File: src/rtl/mem_arb_pkg.sv
// Shared state encoding, grant codes and defaults for the memory port arbiter.
package mem_arb_pkg;

  typedef enum logic [2:0] {
    IDLE    = 3'd0,
    ISSUE_I = 3'd1,
    WAIT_I  = 3'd2,
    ISSUE_D = 3'd3,
    WAIT_D  = 3'd4
  } arb_state_e;

  localparam logic GNT_I = 1'b0;
  localparam logic GNT_D = 1'b1;

  localparam int TIMEOUT_DEFAULT = 16;

endpackage

File: src/rtl/mem_timeout_cnt.sv
// Wait-cycle counter: cleared on issue, counts WAIT cycles, flags the last allowed one.
module mem_timeout_cnt
  import mem_arb_pkg::*;
#(
  parameter int TIMEOUT = TIMEOUT_DEFAULT
) (
  input  logic clk,
  input  logic rst,
  input  logic clr_i,
  input  logic en_i,
  output logic tc_o
);

  localparam int CW = $clog2(TIMEOUT + 1);

  logic [CW-1:0] cnt_q, cnt_d;

  // tc marks the TIMEOUT-th WAIT cycle, so the arbiter leaves after exactly TIMEOUT waits
  assign tc_o = (cnt_q == CW'(TIMEOUT - 1));

  always_comb begin
    cnt_d = cnt_q;
    if (clr_i) begin
      cnt_d = '0;
    end else if (en_i && !tc_o) begin
      cnt_d = cnt_q + 1'b1;
    end
  end

  always_ff @(posedge clk or posedge rst) begin
    if (rst) begin
      cnt_q <= '0;
    end else begin
      cnt_q <= cnt_d;
    end
  end

endmodule

File: src/rtl/mem_port_arbiter.sv
// Shares one multi-cycle memory port between instruction fetch and LW/SW.
// Define ARB_FAIR_EN to let fetch win a tie when the previous grant went to data.
module mem_port_arbiter
  import mem_arb_pkg::*;
#(
  parameter int ADDR_W  = 16,
  parameter int DATA_W  = 16,
  parameter int TIMEOUT = TIMEOUT_DEFAULT
) (
  input  logic              clk,
  input  logic              rst,
  input  logic              if_req,
  input  logic [ADDR_W-1:0] if_addr,
  output logic [DATA_W-1:0] if_rdata,
  output logic              if_done,
  input  logic              d_rd,
  input  logic              d_wr,
  input  logic [ADDR_W-1:0] d_addr,
  input  logic [DATA_W-1:0] d_wdata,
  output logic [DATA_W-1:0] d_rdata,
  output logic              d_done,
  output logic              mem_en,
  output logic              mem_wr,
  output logic [ADDR_W-1:0] mem_addr,
  output logic [DATA_W-1:0] mem_wdata,
  input  logic [DATA_W-1:0] mem_rdata,
  input  logic              mem_valid,
  output logic              busy,
  output logic              err
);

  arb_state_e        state_q, state_d;
  logic [ADDR_W-1:0] addr_q, addr_d;
  logic [DATA_W-1:0] wdata_q, wdata_d;
  logic [DATA_W-1:0] if_rdata_q, if_rdata_d;
  logic [DATA_W-1:0] d_rdata_q, d_rdata_d;
  logic              wr_q, wr_d;
  logic              if_done_q, if_done_d;
  logic              d_done_q, d_done_d;
  logic              err_q, err_d;
  logic              d_req, pick_d, in_issue, in_wait, cnt_tc;

`ifdef ARB_FAIR_EN
  logic last_gnt_q, last_gnt_d;
`endif

  assign d_req    = d_rd | d_wr;
  assign in_issue = (state_q == ISSUE_I) || (state_q == ISSUE_D);
  assign in_wait  = (state_q == WAIT_I) || (state_q == WAIT_D);

`ifdef ARB_FAIR_EN
  assign pick_d = d_req && !(if_req && (last_gnt_q == GNT_D));
`else
  assign pick_d = d_req;
`endif

  mem_timeout_cnt #(.TIMEOUT(TIMEOUT)) u_tmo (
    .clk  (clk),
    .rst  (rst),
    .clr_i(in_issue),
    .en_i (in_wait),
    .tc_o (cnt_tc)
  );

  always_comb begin
    state_d    = state_q;
    addr_d     = addr_q;
    wdata_d    = wdata_q;
    wr_d       = wr_q;
    if_rdata_d = if_rdata_q;
    d_rdata_d  = d_rdata_q;
    if_done_d  = 1'b0;
    d_done_d   = 1'b0;
    err_d      = err_q;
`ifdef ARB_FAIR_EN
    last_gnt_d = last_gnt_q;
`endif
    unique case (state_q)
      IDLE: begin
        if (pick_d || if_req) begin
          addr_d  = pick_d ? d_addr : if_addr;
          wdata_d = d_wdata;
          wr_d    = pick_d && d_wr;
          state_d = pick_d ? ISSUE_D : ISSUE_I;
`ifdef ARB_FAIR_EN
          last_gnt_d = pick_d ? GNT_D : GNT_I;
`endif
        end
      end
      ISSUE_I: state_d = WAIT_I;
      ISSUE_D: state_d = WAIT_D;
      WAIT_I: begin
        if (mem_valid) begin
          if_rdata_d = mem_rdata;
          if_done_d  = 1'b1;
          state_d    = IDLE;
        end else if (cnt_tc) begin
          err_d   = 1'b1;
          state_d = IDLE;
        end
      end
      WAIT_D: begin
        if (mem_valid) begin
          if (!wr_q) d_rdata_d = mem_rdata;
          d_done_d = 1'b1;
          state_d  = IDLE;
        end else if (cnt_tc) begin
          err_d   = 1'b1;
          state_d = IDLE;
        end
      end
      default: state_d = IDLE;
    endcase
    // a completion with nothing outstanding, or a read+write request, is a protocol error
    if (mem_valid && !in_wait) err_d = 1'b1;
    if (d_rd && d_wr)          err_d = 1'b1;
  end

  always_ff @(posedge clk or posedge rst) begin
    if (rst) begin
      state_q    <= IDLE;
      addr_q     <= '0;
      wdata_q    <= '0;
      wr_q       <= 1'b0;
      if_rdata_q <= '0;
      d_rdata_q  <= '0;
      if_done_q  <= 1'b0;
      d_done_q   <= 1'b0;
      err_q      <= 1'b0;
`ifdef ARB_FAIR_EN
      last_gnt_q <= GNT_I;
`endif
    end else begin
      state_q    <= state_d;
      addr_q     <= addr_d;
      wdata_q    <= wdata_d;
      wr_q       <= wr_d;
      if_rdata_q <= if_rdata_d;
      d_rdata_q  <= d_rdata_d;
      if_done_q  <= if_done_d;
      d_done_q   <= d_done_d;
      err_q      <= err_d;
`ifdef ARB_FAIR_EN
      last_gnt_q <= last_gnt_d;
`endif
    end
  end

  assign mem_en    = in_issue;
  assign mem_wr    = (state_q == ISSUE_D) && wr_q;
  assign mem_addr  = addr_q;
  assign mem_wdata = wdata_q;
  assign if_rdata  = if_rdata_q;
  assign d_rdata   = d_rdata_q;
  assign if_done   = if_done_q;
  assign d_done    = d_done_q;
  assign err       = err_q;
  assign busy      = (state_q != IDLE) | if_req | d_req;

endmodule
File: config.mk
export PLATFORM = asap7
export DESIGN_NAME = mem_port_arbiter
export DESIGN_NICKNAME = d
export VERILOG_FILES = /design/src/rtl/mem_arb_pkg.sv /design/src/rtl/mem_timeout_cnt.sv /design/src/rtl/mem_port_arbiter.sv
export SDC_FILE = /design/constraint.sdc
export NUM_CORES = 1
export LEC_CHECK = 0
export ABC_AREA = 1
export BUFFER_PORTS_ARGS = -buffer_cell BUFx4_ASAP7_75t_R
export CAP_MARGIN = 20
export CORE_UTILIZATION = 45
export CORNER = TC
export DETAILED_ROUTE_END_ITERATION = 7
export PLACE_DENSITY = 0.73
export SYNTH_ARGS = -nofsm -noshare
export SYNTH_HDL_FRONTEND = slang
export SYNTH_SLANG_ARGS = --single-unit
File: constraint.sdc
# times in ps, capacitances in fF
create_clock -name clk -period 460 [get_ports clk]
set_clock_uncertainty 10 [all_clocks]
set_input_delay 92 -clock clk [delete_from_list [all_inputs] [get_ports clk]]
set_output_delay 92 -clock clk [all_outputs]
set_load 0.5 [all_outputs]
==> impl_summary.txt, run 1 <==
----------------------------------------------------
[Status]
  Status ... finished clean

[Die]
  Effective utilization at floorplan ... 46.17%
  Die Wd ... 13.02 um
  Area of the placeable core ... 118.4 um^2
  Y dimension of the die ... 13.02 um
  Die footprint ... 169.5 um^2
  Number of top-level pins ... 140
  Site Rows ... 40

[GRT]
  Largest net degree at the start of global routing ... 77
  Vias in the first global route ... 3644
  Overflow after GRT ... 0
  Global-route wire length before repair ... 1.744 mm
  Total track usage ... 8.004%

[Job]
  Number of violations of the max-capacitance limit ... 0

[Detailed routing]
  WL M4 ... 153 um
  Routed WL ... 1.076 mm
  DR iter-0 viols ... 61
  Length of routed wiring on M2 ... 412 um
  Via density per instance ... 5.598
  Number of routed nets with antenna violations ... 0
  Post-DR wirelength/cell ... 1.592 um
  Vias ... 3784
  M3 routed WL ... 454 um
  Number of iterations in the first detailed-routing pass ... 4
  Final routed DRC violation total ... 0

[Synth]
  Predominant post-synthesis flop cell ... DFFASRHQNx1_ASAP7_75t_R
  Count of cell types in the netlist ... 25
  Leading post-synthesis cells by cell area ... DFFASRHQNx1_ASAP7_75t_R (53%), NOR2x1_ASAP7_75t_R (12%), AO21x1_ASAP7_75t_R (11%), INVx1_ASAP7_75t_R (6.2%), AND2x2_ASAP7_75t_R (2.9%)
  Dominant cell type by area after synthesis ... DFFASRHQNx1_ASAP7_75t_R
  Top cells by count, synth ... INVx1_ASAP7_75t_R (77), DFFASRHQNx1_ASAP7_75t_R (76), NOR2x1_ASAP7_75t_R (72)
  Share of Yosys cell area claimed by the top area cell type ... 52.71%
  Most frequent cell after synthesis ... INVx1_ASAP7_75t_R
  Register bit total from synthesis ... 76
  Mean Syn Cell Area ... 0.1431 um^2
  Share of synthesized area occupied by flip-flops and latches ... 52.71%
  Gate count of the mapped netlist ... 382
  Yosys warns ... 1
  Syn Std Cell Area ... 54.66 um^2
  Async set-reset flop share out of synthesis ... 100.0%

[STA]
  Final hold violations ... 0
  Maximum achievable frequency ... 2607 MHz
  Tightest Pin Transition ... 156.5 ps
  Rel. slew slack ... 51.09%
  Unrepaired setup endpoints after global routing ... false
  Count of pins over their slew limit ... 0
  # setup viols final ... 0
  Sum Neg Setup Slack ... 0 ps
  Ratio of final minimum period to clock period ... 83.39%
  Post-layout minimum cycle time ... 383.6 ps

[Critical path]
  Chain of cells forming the critical path ... INVx2 -> NOR2x1 -> NAND2x1 -> NOR2x1 -> BUFx4
  Largest fanout on the critical path ... 7
  Top delay family on crit path ... flip-flops
  Worst Setup SP ... state_q[2]$_DFFE_PP0P_
  Worst EP required ... 358 ps
  Startpoint of the lowest-slack register-to-register path ... state_q[2]$_DFFE_PP0P_
  Delay of the slowest critical-path stage ... 101 ps
  Buffering stage count on the worst path with inverters included ... 2
  Critical path launch point type ... flop
  CP arrival ... 282 ps
  Most repeated library cell on the critical path ... NOR2x1_ASAP7_75t_R
  Nature of the critical path endpoint ... output pin
  Type of the worst setup path ... reg -> out
  Cell with the biggest individual delay on the critical path ... DFFASRHQNx1_ASAP7_75t_R

[CTS]
  Cts repair resizes ... 0
  CTS Buffer Depth ... 2
  Clock Pin Slew Worst Setup and Hold Paths ... 23 ps
  H-tree Lvls ... 3
  Clock latency on the worst-skew pair ... 62 ps
  Post-CTS Setup Bufs ... 0
  CTS root buf ... BUFx4_ASAP7_75t_R
  Number of buffers added by the clock tree synthesis step ... 9
  Hold buffer count at CTS ... 0
  CTS tree ... done
  Sinks on Clock Net ... 76

[Power and ir drop]
  Total power divided by cell area ... 14240 mW/mm^2
  Worst vdd rail ir drop ... 6.149 mV
  Reported leakage power ... 51.11 nW

[Placement]
  Routability-driven placement congestion ratio ... 0.5360
  Standard cell area after detailed placement ... 72.14 um^2
  Detailed placer's ending HPWL ... 836.8 um
  Instance count after placement with tap cells included ... 660
  Port buffer count ... 139

[Cells and area]
  Antenna Cells ... 0
  Final std cells w/o fill ... 676
  Fraction of layout cells with a size suffix above 1 ... 34.23%
  Design area ... 74.01 um^2
  Nets ... 661
  Layout Area Growth over Synthesis ... 35.40%

[Hold path]
  Class of the tightest hold or removal check ... in -> reg
  Launch instance of the worst min-delay path ... d_wdata[9]

----------------------------------------------------
[final cells by class]
type	instances	area [um^2]
Clock buffer	16	1.866
Fill cell	650	44.38
Inverter	80	3.587
Multi-Input combinational cell	205	19.49
Sequential cell	76	28.81
Tap cell	80	2.333
Tie cell	76	3.324
Timing Repair Buffer	143	14.59
[per-layer routing]
layer	vias to the layer above	global-route usage (%)	part of all wire (%)
M5	2	3.188	5.1
M7	-	0	0
M2	1973	18.60	38
M4	66	4.618	14
M3	249	13.72	42
M6	0	0	0
M1	1494	-	-
[logic make-up (layout without fill, tap and decap cells)]
family	Yosys count	count (layout)	synth area share, %
other cells	1	76	0.08002
xor+xnor	2	2	0.5868
flops	76	76	52.71
simple gates	104	104	18.06
compound gates	99	99	17.02
buf+inv	100	239	11.55
[state kept, by name (all words and copies together) (netlist names), 3 cells and up]
name,count
u_tmo.cnt_q,5
state_q,3
if_rdata,16
mem_wdata,16
mem_addr,16
d_rdata,16
[cell usage in the layout, fill, tap and decap left out, types with 3 or more instances in the layout]
| master | netlist | layout |
|---|---|---|
| AND2x2_ASAP7_75t_R | 18 | 18 |
| AO21x1_ASAP7_75t_R | 69 | 69 |
| AO21x2_ASAP7_75t_R | 14 | 14 |
| AOI21x1_ASAP7_75t_R | 9 | 9 |
| BUFx2_ASAP7_75t_R | 2 | 3 |
| BUFx3_ASAP7_75t_R | 6 | 3 |
| BUFx4_ASAP7_75t_R | 0 | 148 |
| BUFx8_ASAP7_75t_R | 0 | 3 |
| DFFASRHQNx1_ASAP7_75t_R | 76 | 76 |
| INVx1_ASAP7_75t_R | 77 | 76 |
| NAND2x1_ASAP7_75t_R | 6 | 6 |
| NOR2x1_ASAP7_75t_R | 72 | 72 |
| OAI21x1_ASAP7_75t_R | 5 | 5 |
| TIEHIx1_ASAP7_75t_R | 1 | 76 |
[final timing paths]
kind                                                   end  slack (ps)  cells after the start
worst max-delay path                                mem_wr          76                      5
worst min-delay path              mem_wdata[9]$_DFFE_PP0P_          46                      2
worst max register to register     mem_addr[8]$_DFFE_PP0P_         178                      5
worst min register to register  u_tmo.cnt_q[4]$_DFFE_PP0P_          49                      1
max in group asynchronous       u_tmo.cnt_q[4]$_DFFE_PP0P_         332                      3
min in group asynchronous          d_rdata[10]$_DFFE_PP0P_          60                      3
[report_power, final]
group          switching, mW  internal, mW
registers             0.0804         0.327
logic                  0.216         0.297
clock network         0.0619        0.0722
[stage by stage]
step	total power, mW	setup slack [ps]	hold WS, ps	util, %
4_1_cts	1.063	72.11	43.78	62.51
3_3_place_gp	0.9230	121.3	49.71	60.94
3_5_place_dp	0.9303	120.3	50.07	60.94
5_1_grt	1.101	62.63	41.02	62.51
6_report	1.054	76.41	45.53	62.51
2_1_floorplan	0.7703	160.5	47.52	-
Power figures use the tool's default switching activity.
==> run 2, diff against run 1 <==
ABC_AREA = 0   (was 1)
PLACE_DENSITY = 0.76   (was 0.73)
clock period = 350 ps   (was 460 ps; I/O delays follow)
==> run 2 against run 1 <==
Against the previous run:
- critical path depth is 1 lower
- sequential power is 23% higher
- count of clock-buffer cells in the layout is 3 lower
- global-route usage is 0.57 points higher
- clock power is 21% higher
- hold slack worse by 22 ps
- sequential share of layout area is 0.17 points higher
- largest power group unchanged
- combinational power is 35% higher
- largest cell class unchanged
- worst setup slack worse by 50 ps
- die area is 1.6% lower
- cell count is 0.59% lower
==> impl_summary.txt, run 2 <==
----------------------------------------------------
[Status]
  Status ... finished clean

[STA]
  Unrepaired setup endpoints after global routing ... false
  Post-layout minimum cycle time ... 324.1 ps
  Hold_ws ... 23.43 ps (-22.10 ps)
  Rel. slew slack ... 37.44% (-14 points)
  Sum Neg Setup Slack ... 0 ps (unchanged)
  # setup viols final ... 0 (unchanged)
  Count of pins over their slew limit ... 0 (unchanged)
  Final hold violations ... 0 (unchanged)
  Ratio of final minimum period to clock period ... 92.59%
  Maximum achievable frequency ... 3086 MHz
  Tightest Pin Transition ... 200.2 ps (+43.68 ps)

[Power and ir drop]
  Reported leakage power ... 55.48 nW (+8.6%)
  Total power divided by cell area ... 18420 mW/mm^2 (+29%)
  Overall power consumption ... 1.357 mW (+29%)
  Worst vdd rail ir drop ... 8.802 mV (+43%)

[Detailed routing]
  Length of routed wiring on M2 ... 403 um (-2.2%)
  Routed WL ... 1.155 mm (+7.3%)
  Highest routing layer actually used ... M5
  M3 routed WL ... 536 um (+18%)
  DR iter-0 viols ... 82 (+34%)
  Final routed DRC violation total ... 0 (unchanged)
  Number of iterations in the first detailed-routing pass ... 4 (unchanged)
  Number of routed nets with antenna violations ... 0 (unchanged)
  Post-DR wirelength/cell ... 1.719 um (+8.0%)
  Vias ... 4044 (+6.9%)
  WL M4 ... 159 um (+3.9%)
  Via density per instance ... 6.018 (+7.5%)

[CTS]
  Sinks on Clock Net ... 76 (unchanged)
  CTS root buf ... BUFx4_ASAP7_75t_R
  Clock Pin Slew Worst Setup and Hold Paths ... 22 ps (about the same)
  CTS Buffer Depth ... 2 (unchanged)
  H-tree Lvls ... 3 (unchanged)
  Hold buffer count at CTS ... 0 (unchanged)
  Number of buffers added by the clock tree synthesis step ... 9 (unchanged)
  Clock latency on the worst-skew pair ... 61 ps (about the same)
  CTS tree ... done

[Placement]
  Instance count after placement with tap cells included ... 657 (-0.45%)
  Port buffer count ... 139 (unchanged)
  Standard cell area after detailed placement ... 71.98 um^2 (-0.22%)
  Routability-driven placement congestion ratio ... 0.5585 (+4.2%)
  Detailed placer's ending HPWL ... 882.6 um (+5.5%)

[Synth]
  Top cells by count, synth ... DFFASRHQNx1_ASAP7_75t_R (76), INVx1_ASAP7_75t_R (76), OA21x2_ASAP7_75t_R (65)
  Yosys warns ... 1 (unchanged)
  Dominant cell type by area after synthesis ... DFFASRHQNx1_ASAP7_75t_R
  Register bit total from synthesis ... 76 (unchanged)
  Share of Yosys cell area claimed by the top area cell type ... 53.74% (+1.0 points)
  Syn Std Cell Area ... 53.61 um^2 (-1.9%)
  Share of synthesized area occupied by flip-flops and latches ... 53.74% (+1.0 points)
  Count of cell types in the netlist ... 29 (+16%)
  Predominant post-synthesis flop cell ... DFFASRHQNx1_ASAP7_75t_R
  Mean Syn Cell Area ... 0.1426 um^2 (-0.35%)
  Leading post-synthesis cells by cell area ... DFFASRHQNx1_ASAP7_75t_R (54%), OA21x2_ASAP7_75t_R (12%), INVx1_ASAP7_75t_R (6.2%), AO21x1_ASAP7_75t_R (6.0%), OR2x2_ASAP7_75t_R (5.2%)
  Gate count of the mapped netlist ... 376 (-1.6%)
  Async set-reset flop share out of synthesis ... 100.0% (unchanged)

[Die]
  Die Wd ... 12.91 um (-0.82%)
  Die footprint ... 166.8 um^2 (-1.6%)
  Site Rows ... 40 (unchanged)
  Area of the placeable core ... 117.2 um^2 (-0.99%)
  Y dimension of the die ... 12.91 um (-0.82%)
  Number of top-level pins ... 140 (unchanged)
  Effective utilization at floorplan ... 45.73% (-0.44 points)

[Cells and area]
  Commonest non-fill, non-tap cells in the layout ... BUFx4_ASAP7_75t_R (148), DFFASRHQNx1_ASAP7_75t_R (76), TIEHIx1_ASAP7_75t_R (76)
  Final std cells w/o fill ... 672 (-0.59%)
  Antenna Cells ... 0 (unchanged)
  Leading cell type in the layout, fill and taps excluded ... BUFx4_ASAP7_75t_R
  Design area ... 73.69 um^2 (-0.43%)
  Fillers ... 640 (-1.5%)
  Storage element area ... 28.81 um^2 (unchanged)
  Fraction of layout cells with a size suffix above 1 ... 45.44% (+11 points)
  Layout Area Growth over Synthesis ... 37.45%
  Area of the multi-input gates ... 19.10 um^2 (-2.0%)
  Nets ... 659 (-0.30%)

[GRT]
  Global-route wire length before repair ... 1.839 mm (+5.4%)
  Largest net degree at the start of global routing ... 77 (unchanged)
  Vias in the first global route ... 3868 (+6.1%)
  Overflow after GRT ... 0 (unchanged)
  Total track usage ... 8.572% (+0.57 points)

[Critical path]
  Critical path launch point type ... flop
  Nature of the critical path endpoint ... output pin
  CP arrival ... 244 ps (-38 ps)
  Type of the worst setup path ... reg -> out
  Worst EP required ... 270 ps (-88 ps)
  Largest fanout on the critical path ... 6 (-1)

[Job]
  Number of violations of the max-capacitance limit ... 0 (unchanged)

[Hold path]
  Class of the tightest hold or removal check ... in -> async

----------------------------------------------------
==> run 2: kinds of logic after synthesis <==
group	after synthesis	share of synthesized area, %
AO/OA/AOI/OAI	112	20.81
buffers and inverters	99	10.55
AND/OR/NAND/NOR	87	14.52
flip-flops	76	53.74
XOR/XNOR	1	0.2992
other	1	0.08159
==> run 2: layer usage <==
metal,track usage (%),vias up
M1,-,1536
M2,18.86,2146
M3,16.16,302
M4,4.113,60
M5,3.429,0
M6,0,0
M7,0,-
==> run 2: final timing paths <==
path                                                  from                         end  slack, ps  depth (start not counted)
worst min register to register  u_tmo.cnt_q[2]$_DFFE_PP0P_  u_tmo.cnt_q[2]$_DFFE_PP0P_         58                          1
worst max-delay path                state_q[2]$_DFFE_PP0P_                      mem_wr         26                          4
min in group clk                                 mem_valid            d_done$_DFF_PP0_         25                          2
worst min-delay path                                   rst    if_rdata[15]$_DFFE_PP0P_         23                          3
worst max register to register      state_q[0]$_DFFE_PP0P_      d_rdata[7]$_DFFE_PP0P_         58                          6
max in group asynchronous                              rst    mem_wdata[4]$_DFFE_PP0P_        236                          3
==> run 2: timing repair <==
action                                  CTS  global route
setup buffers                             0             1
endpoints found under the setup margin    0             1
gates resized for setup                   0             0
==> run 2: critical path, stage by stage, from the launching register on <==
cell and delay (ps):
DFFASRHQNx1_ASAP7_75t_R 81, NAND2x1_ASAP7_75t_R 42, OR3x1_ASAP7_75t_R 26, INVx1_ASAP7_75t_R 8
BUFx4_ASAP7_75t_R 25
==> run 2: power breakdown <==
group / internal (mW) / total, mW / switching [mW]
sequential: 0.440 / 0.502 / 0.0610
clock: 0.0811 / 0.162 / 0.0809
combinational: 0.423 / 0.694 / 0.271
==> run 2: final cells by class <==
| type | count | area share, % |
|---|---|---|
| tap | 80 | 3.166 |
| sequential | 76 | 39.10 |
| clock buffer | 13 | 2.097 |
| inverter | 79 | 4.828 |
| timing repair buffer | 147 | 20.28 |
| tie | 76 | 4.511 |
| clock inverter | 1 | 0.09893 |
| multi-input combinational | 200 | 25.92 |
==> run 2: through the flow <==
stage | setup slack (ps) | utilization [%]
2_1_floorplan | 69.92 | -
3_3_place_gp | 45.05 | 61.41
3_5_place_dp | 42.22 | 61.41
4_1_cts | 0.5333 | 62.79
5_1_grt | 15.41 | 62.86
6_report | 25.92 | 62.86
==> run 3, diff against run 2 <==
CORE_MARGIN = 2   (was default)
SLEW_MARGIN = 20   (was default)
==> run 3 against run 2 <==
Against the previous run:
- critical path depth increased by 1
- hold slack got worse by 3.4 ps
- largest cell class unchanged
- sequential share of layout area decreased by 0.14 points
- critical path type unchanged
- cell count decreased by 0.15%
==> impl_summary.txt, run 3 (same netlist as run 2, synthesis figures left out) <==
----------------------------------------------------
[Detailed routing]
  Routed WL ... 1.309 mm (+13%)
  Vias ... 3987 (-1.4%)
  DR iter-0 viols ... 84 (+2.4%)
  Post-DR wirelength/cell ... 1.951 um (+14%)
  M3 routed WL ... 575 um (+7.3%)
  Final routed DRC violation total ... 0 (unchanged)
  Number of routed nets with antenna violations ... 0 (unchanged)
  Length of routed wiring on M2 ... 434 um (+7.7%)
  Number of iterations in the first detailed-routing pass ... 4 (unchanged)
  Via density per instance ... 5.942 (-1.3%)
  WL M4 ... 218 um (+37%)

[Cells and area]
  Fraction of layout cells with a size suffix above 1 ... 45.53% (+0.092 points)
  Antenna Cells ... 0 (unchanged)
  Design area ... 73.95 um^2 (+0.36%)
  Commonest non-fill, non-tap cells in the layout ... BUFx4_ASAP7_75t_R (148), DFFASRHQNx1_ASAP7_75t_R (76), TIEHIx1_ASAP7_75t_R (76)
  Final std cells w/o fill ... 671 (-0.15%)
  Nets ... 660 (+0.15%)
  Leading cell type in the layout, fill and taps excluded ... BUFx4_ASAP7_75t_R
  Final core area utilization ... 64.70% (+1.8 points)
  Layout Area Growth over Synthesis ... 37.94%

[Status]
  Status ... finished clean

[CTS]
  H-tree Lvls ... 3 (unchanged)
  Clock Pin Slew Worst Setup and Hold Paths ... 23 ps (about the same)
  CTS root buf ... BUFx4_ASAP7_75t_R
  Cts repair resizes ... 0 (unchanged)
  Sinks on Clock Net ... 76 (unchanged)
  Post-CTS Setup Bufs ... 0 (unchanged)
  CTS Buffer Depth ... 2 (unchanged)
  CTS tree ... done
  Hold buffer count at CTS ... 0 (unchanged)
  Clock latency on the worst-skew pair ... 62 ps (about the same)
  Number of buffers added by the clock tree synthesis step ... 9 (unchanged)

[STA]
  Worst-case setup margin in the final layout ... 16.64 ps (-9.289 ps)
  Hold_ws ... 20.03 ps (-3.403 ps)
  Ratio of final minimum period to clock period ... 95.25% (+2.7 points)
  Count of pins over their slew limit ... 0 (unchanged)
  # setup viols final ... 0 (unchanged)
  Unrepaired setup endpoints after global routing ... false
  Final hold violations ... 0 (unchanged)
  Tightest Pin Transition ... 111.2 ps (-89.04 ps)
  Rel. slew slack ... 65.27% (+28 points)
  Sum Neg Setup Slack ... 0 ps (unchanged)
  Maximum achievable frequency ... 3000 MHz (-2.8%)
  Post-layout minimum cycle time ... 333.4 ps (+9.289 ps)

[Placement]
  Placement-stage worst setup slack ... 55.16 ps (+12.94 ps)
  Standard cell area after detailed placement ... 71.92 um^2 (about the same)
  Instance count after placement with tap cells included ... 655 (-0.30%)
  Detailed placer's ending HPWL ... 1.034 mm (+17%)
  Routability-driven placement congestion ratio ... 0.5615 (+0.54%)
  Port buffer count ... 139 (unchanged)

[Job]
  Number of violations of the max-capacitance limit ... 0 (unchanged)

[Die]
  Die footprint ... 222.4 um^2 (+33%)
  Area of the placeable core ... 114.3 um^2 (-2.5%)
  Number of top-level pins ... 140 (unchanged)
  Effective utilization at floorplan ... 46.91% (+1.2 points)
  Y dimension of the die ... 14.91 um (+15%)
  Site Rows ... 39 (-2.5%)
  Die Wd ... 14.91 um (+15%)

[GRT]
  Vias in the first global route ... 3767 (-2.6%)
  Total track usage ... 7.163% (-1.4 points)
  Largest net degree at the start of global routing ... 57 (-26%)
  Global-route wire length before repair ... 2.054 mm (+12%)
  Overflow after GRT ... 0 (unchanged)

[Critical path]
  R2R Setup Slk ... 51 ps (-7 ps)
  Top delay family on crit path ... flip-flops
  Worst EP required ... 270 ps (about the same)
  Nature of the critical path endpoint ... output pin
  Largest fanout on the critical path ... 6 (unchanged)
  Chain of cells forming the critical path ... INVx2 -> NAND2x1 -> OR3x1 -> INVx1 -> BUFx4
  CP arrival ... 253 ps (+9 ps)
  Type of the worst setup path ... reg -> out
  Critical path launch point type ... flop
  Delay of the slowest critical-path stage ... 81 ps (about the same)
  Buffering stage count on the worst path with inverters included ... 3 (+1)
  Cell with the biggest individual delay on the critical path ... DFFASRHQNx1_ASAP7_75t_R

[Power and ir drop]
  Switching share of power ... 30.31% (-0.099 points)
  Internal Power ... 0.9656 mW (+2.2%)
  Worst vdd rail ir drop ... 7.400 mV (-16%)
  Reported leakage power ... 56.03 nW (+0.98%)
  Total power divided by cell area ... 18740 mW/mm^2 (+1.7%)
  Overall power consumption ... 1.386 mW (+2.1%)
  Share of total power in sequential cells ... 36.1% (-0.9 points)
  Clock Power Share ... 13.0% (+1.1 points)
  NetSw ... 0.4199 mW (+1.8%)
  Combinational fraction of design power ... 50.9% (-0.2 points)

[Hold path]
  Class of the tightest hold or removal check ... in -> async

----------------------------------------------------
==> run 3: worst paths after layout <==
path                                              end  depth (start not counted)                        from
hold / removal                 d_rdata[7]$_DFFE_PP0P_                          2                         rst
hold reg to reg            u_tmo.cnt_q[2]$_DFFE_PP0P_                          1  u_tmo.cnt_q[2]$_DFFE_PP0P_
setup / recovery                               mem_wr                          5      state_q[0]$_DFFE_PP0P_
min in group clk             mem_wdata[2]$_DFFE_PP0P_                          2                  d_wdata[2]
setup reg to reg               d_rdata[8]$_DFFE_PP0P_                          6      state_q[0]$_DFFE_PP0P_
max in group asynchronous     mem_addr[9]$_DFFE_PP0P_                          3                         rst
==> run 3: per-layer routing <==
metal | share of wire, % | up-vias | GRT usage, %
M1 | - | 1538 | -
M2 | 33 | 2090 | 14.19
M3 | 44 | 278 | 12.79
M4 | 17 | 81 | 5.355
M5 | 6.2 | 0 | 3.323
M6 | 0 | 0 | 0
M7 | 0 | - | 0
==> run 3: layout make-up <==
type                            instances  area, um^2
Tie cell                               76       3.324
Tap cell                               78       2.274
Timing Repair Buffer                  148       15.03
Clock buffer                           14       1.852
Multi-Input combinational cell        200       19.10
Fill cell                             651       40.34
Sequential cell                        76       28.81
Inverter                               79       3.558
==> run 3: power groups by stage <==
stage / combinational (mW) / clock, mW / sequential, mW
floorplan: 0.473 / 0 / 0.497
global placement: 0.698 / 0 / 0.508
detailed placement: 0.706 / 0 / 0.511
CTS: 0.709 / 0.181 / 0.502
global route: 0.746 / 0.191 / 0.507
finish: 0.705 / 0.180 / 0.500
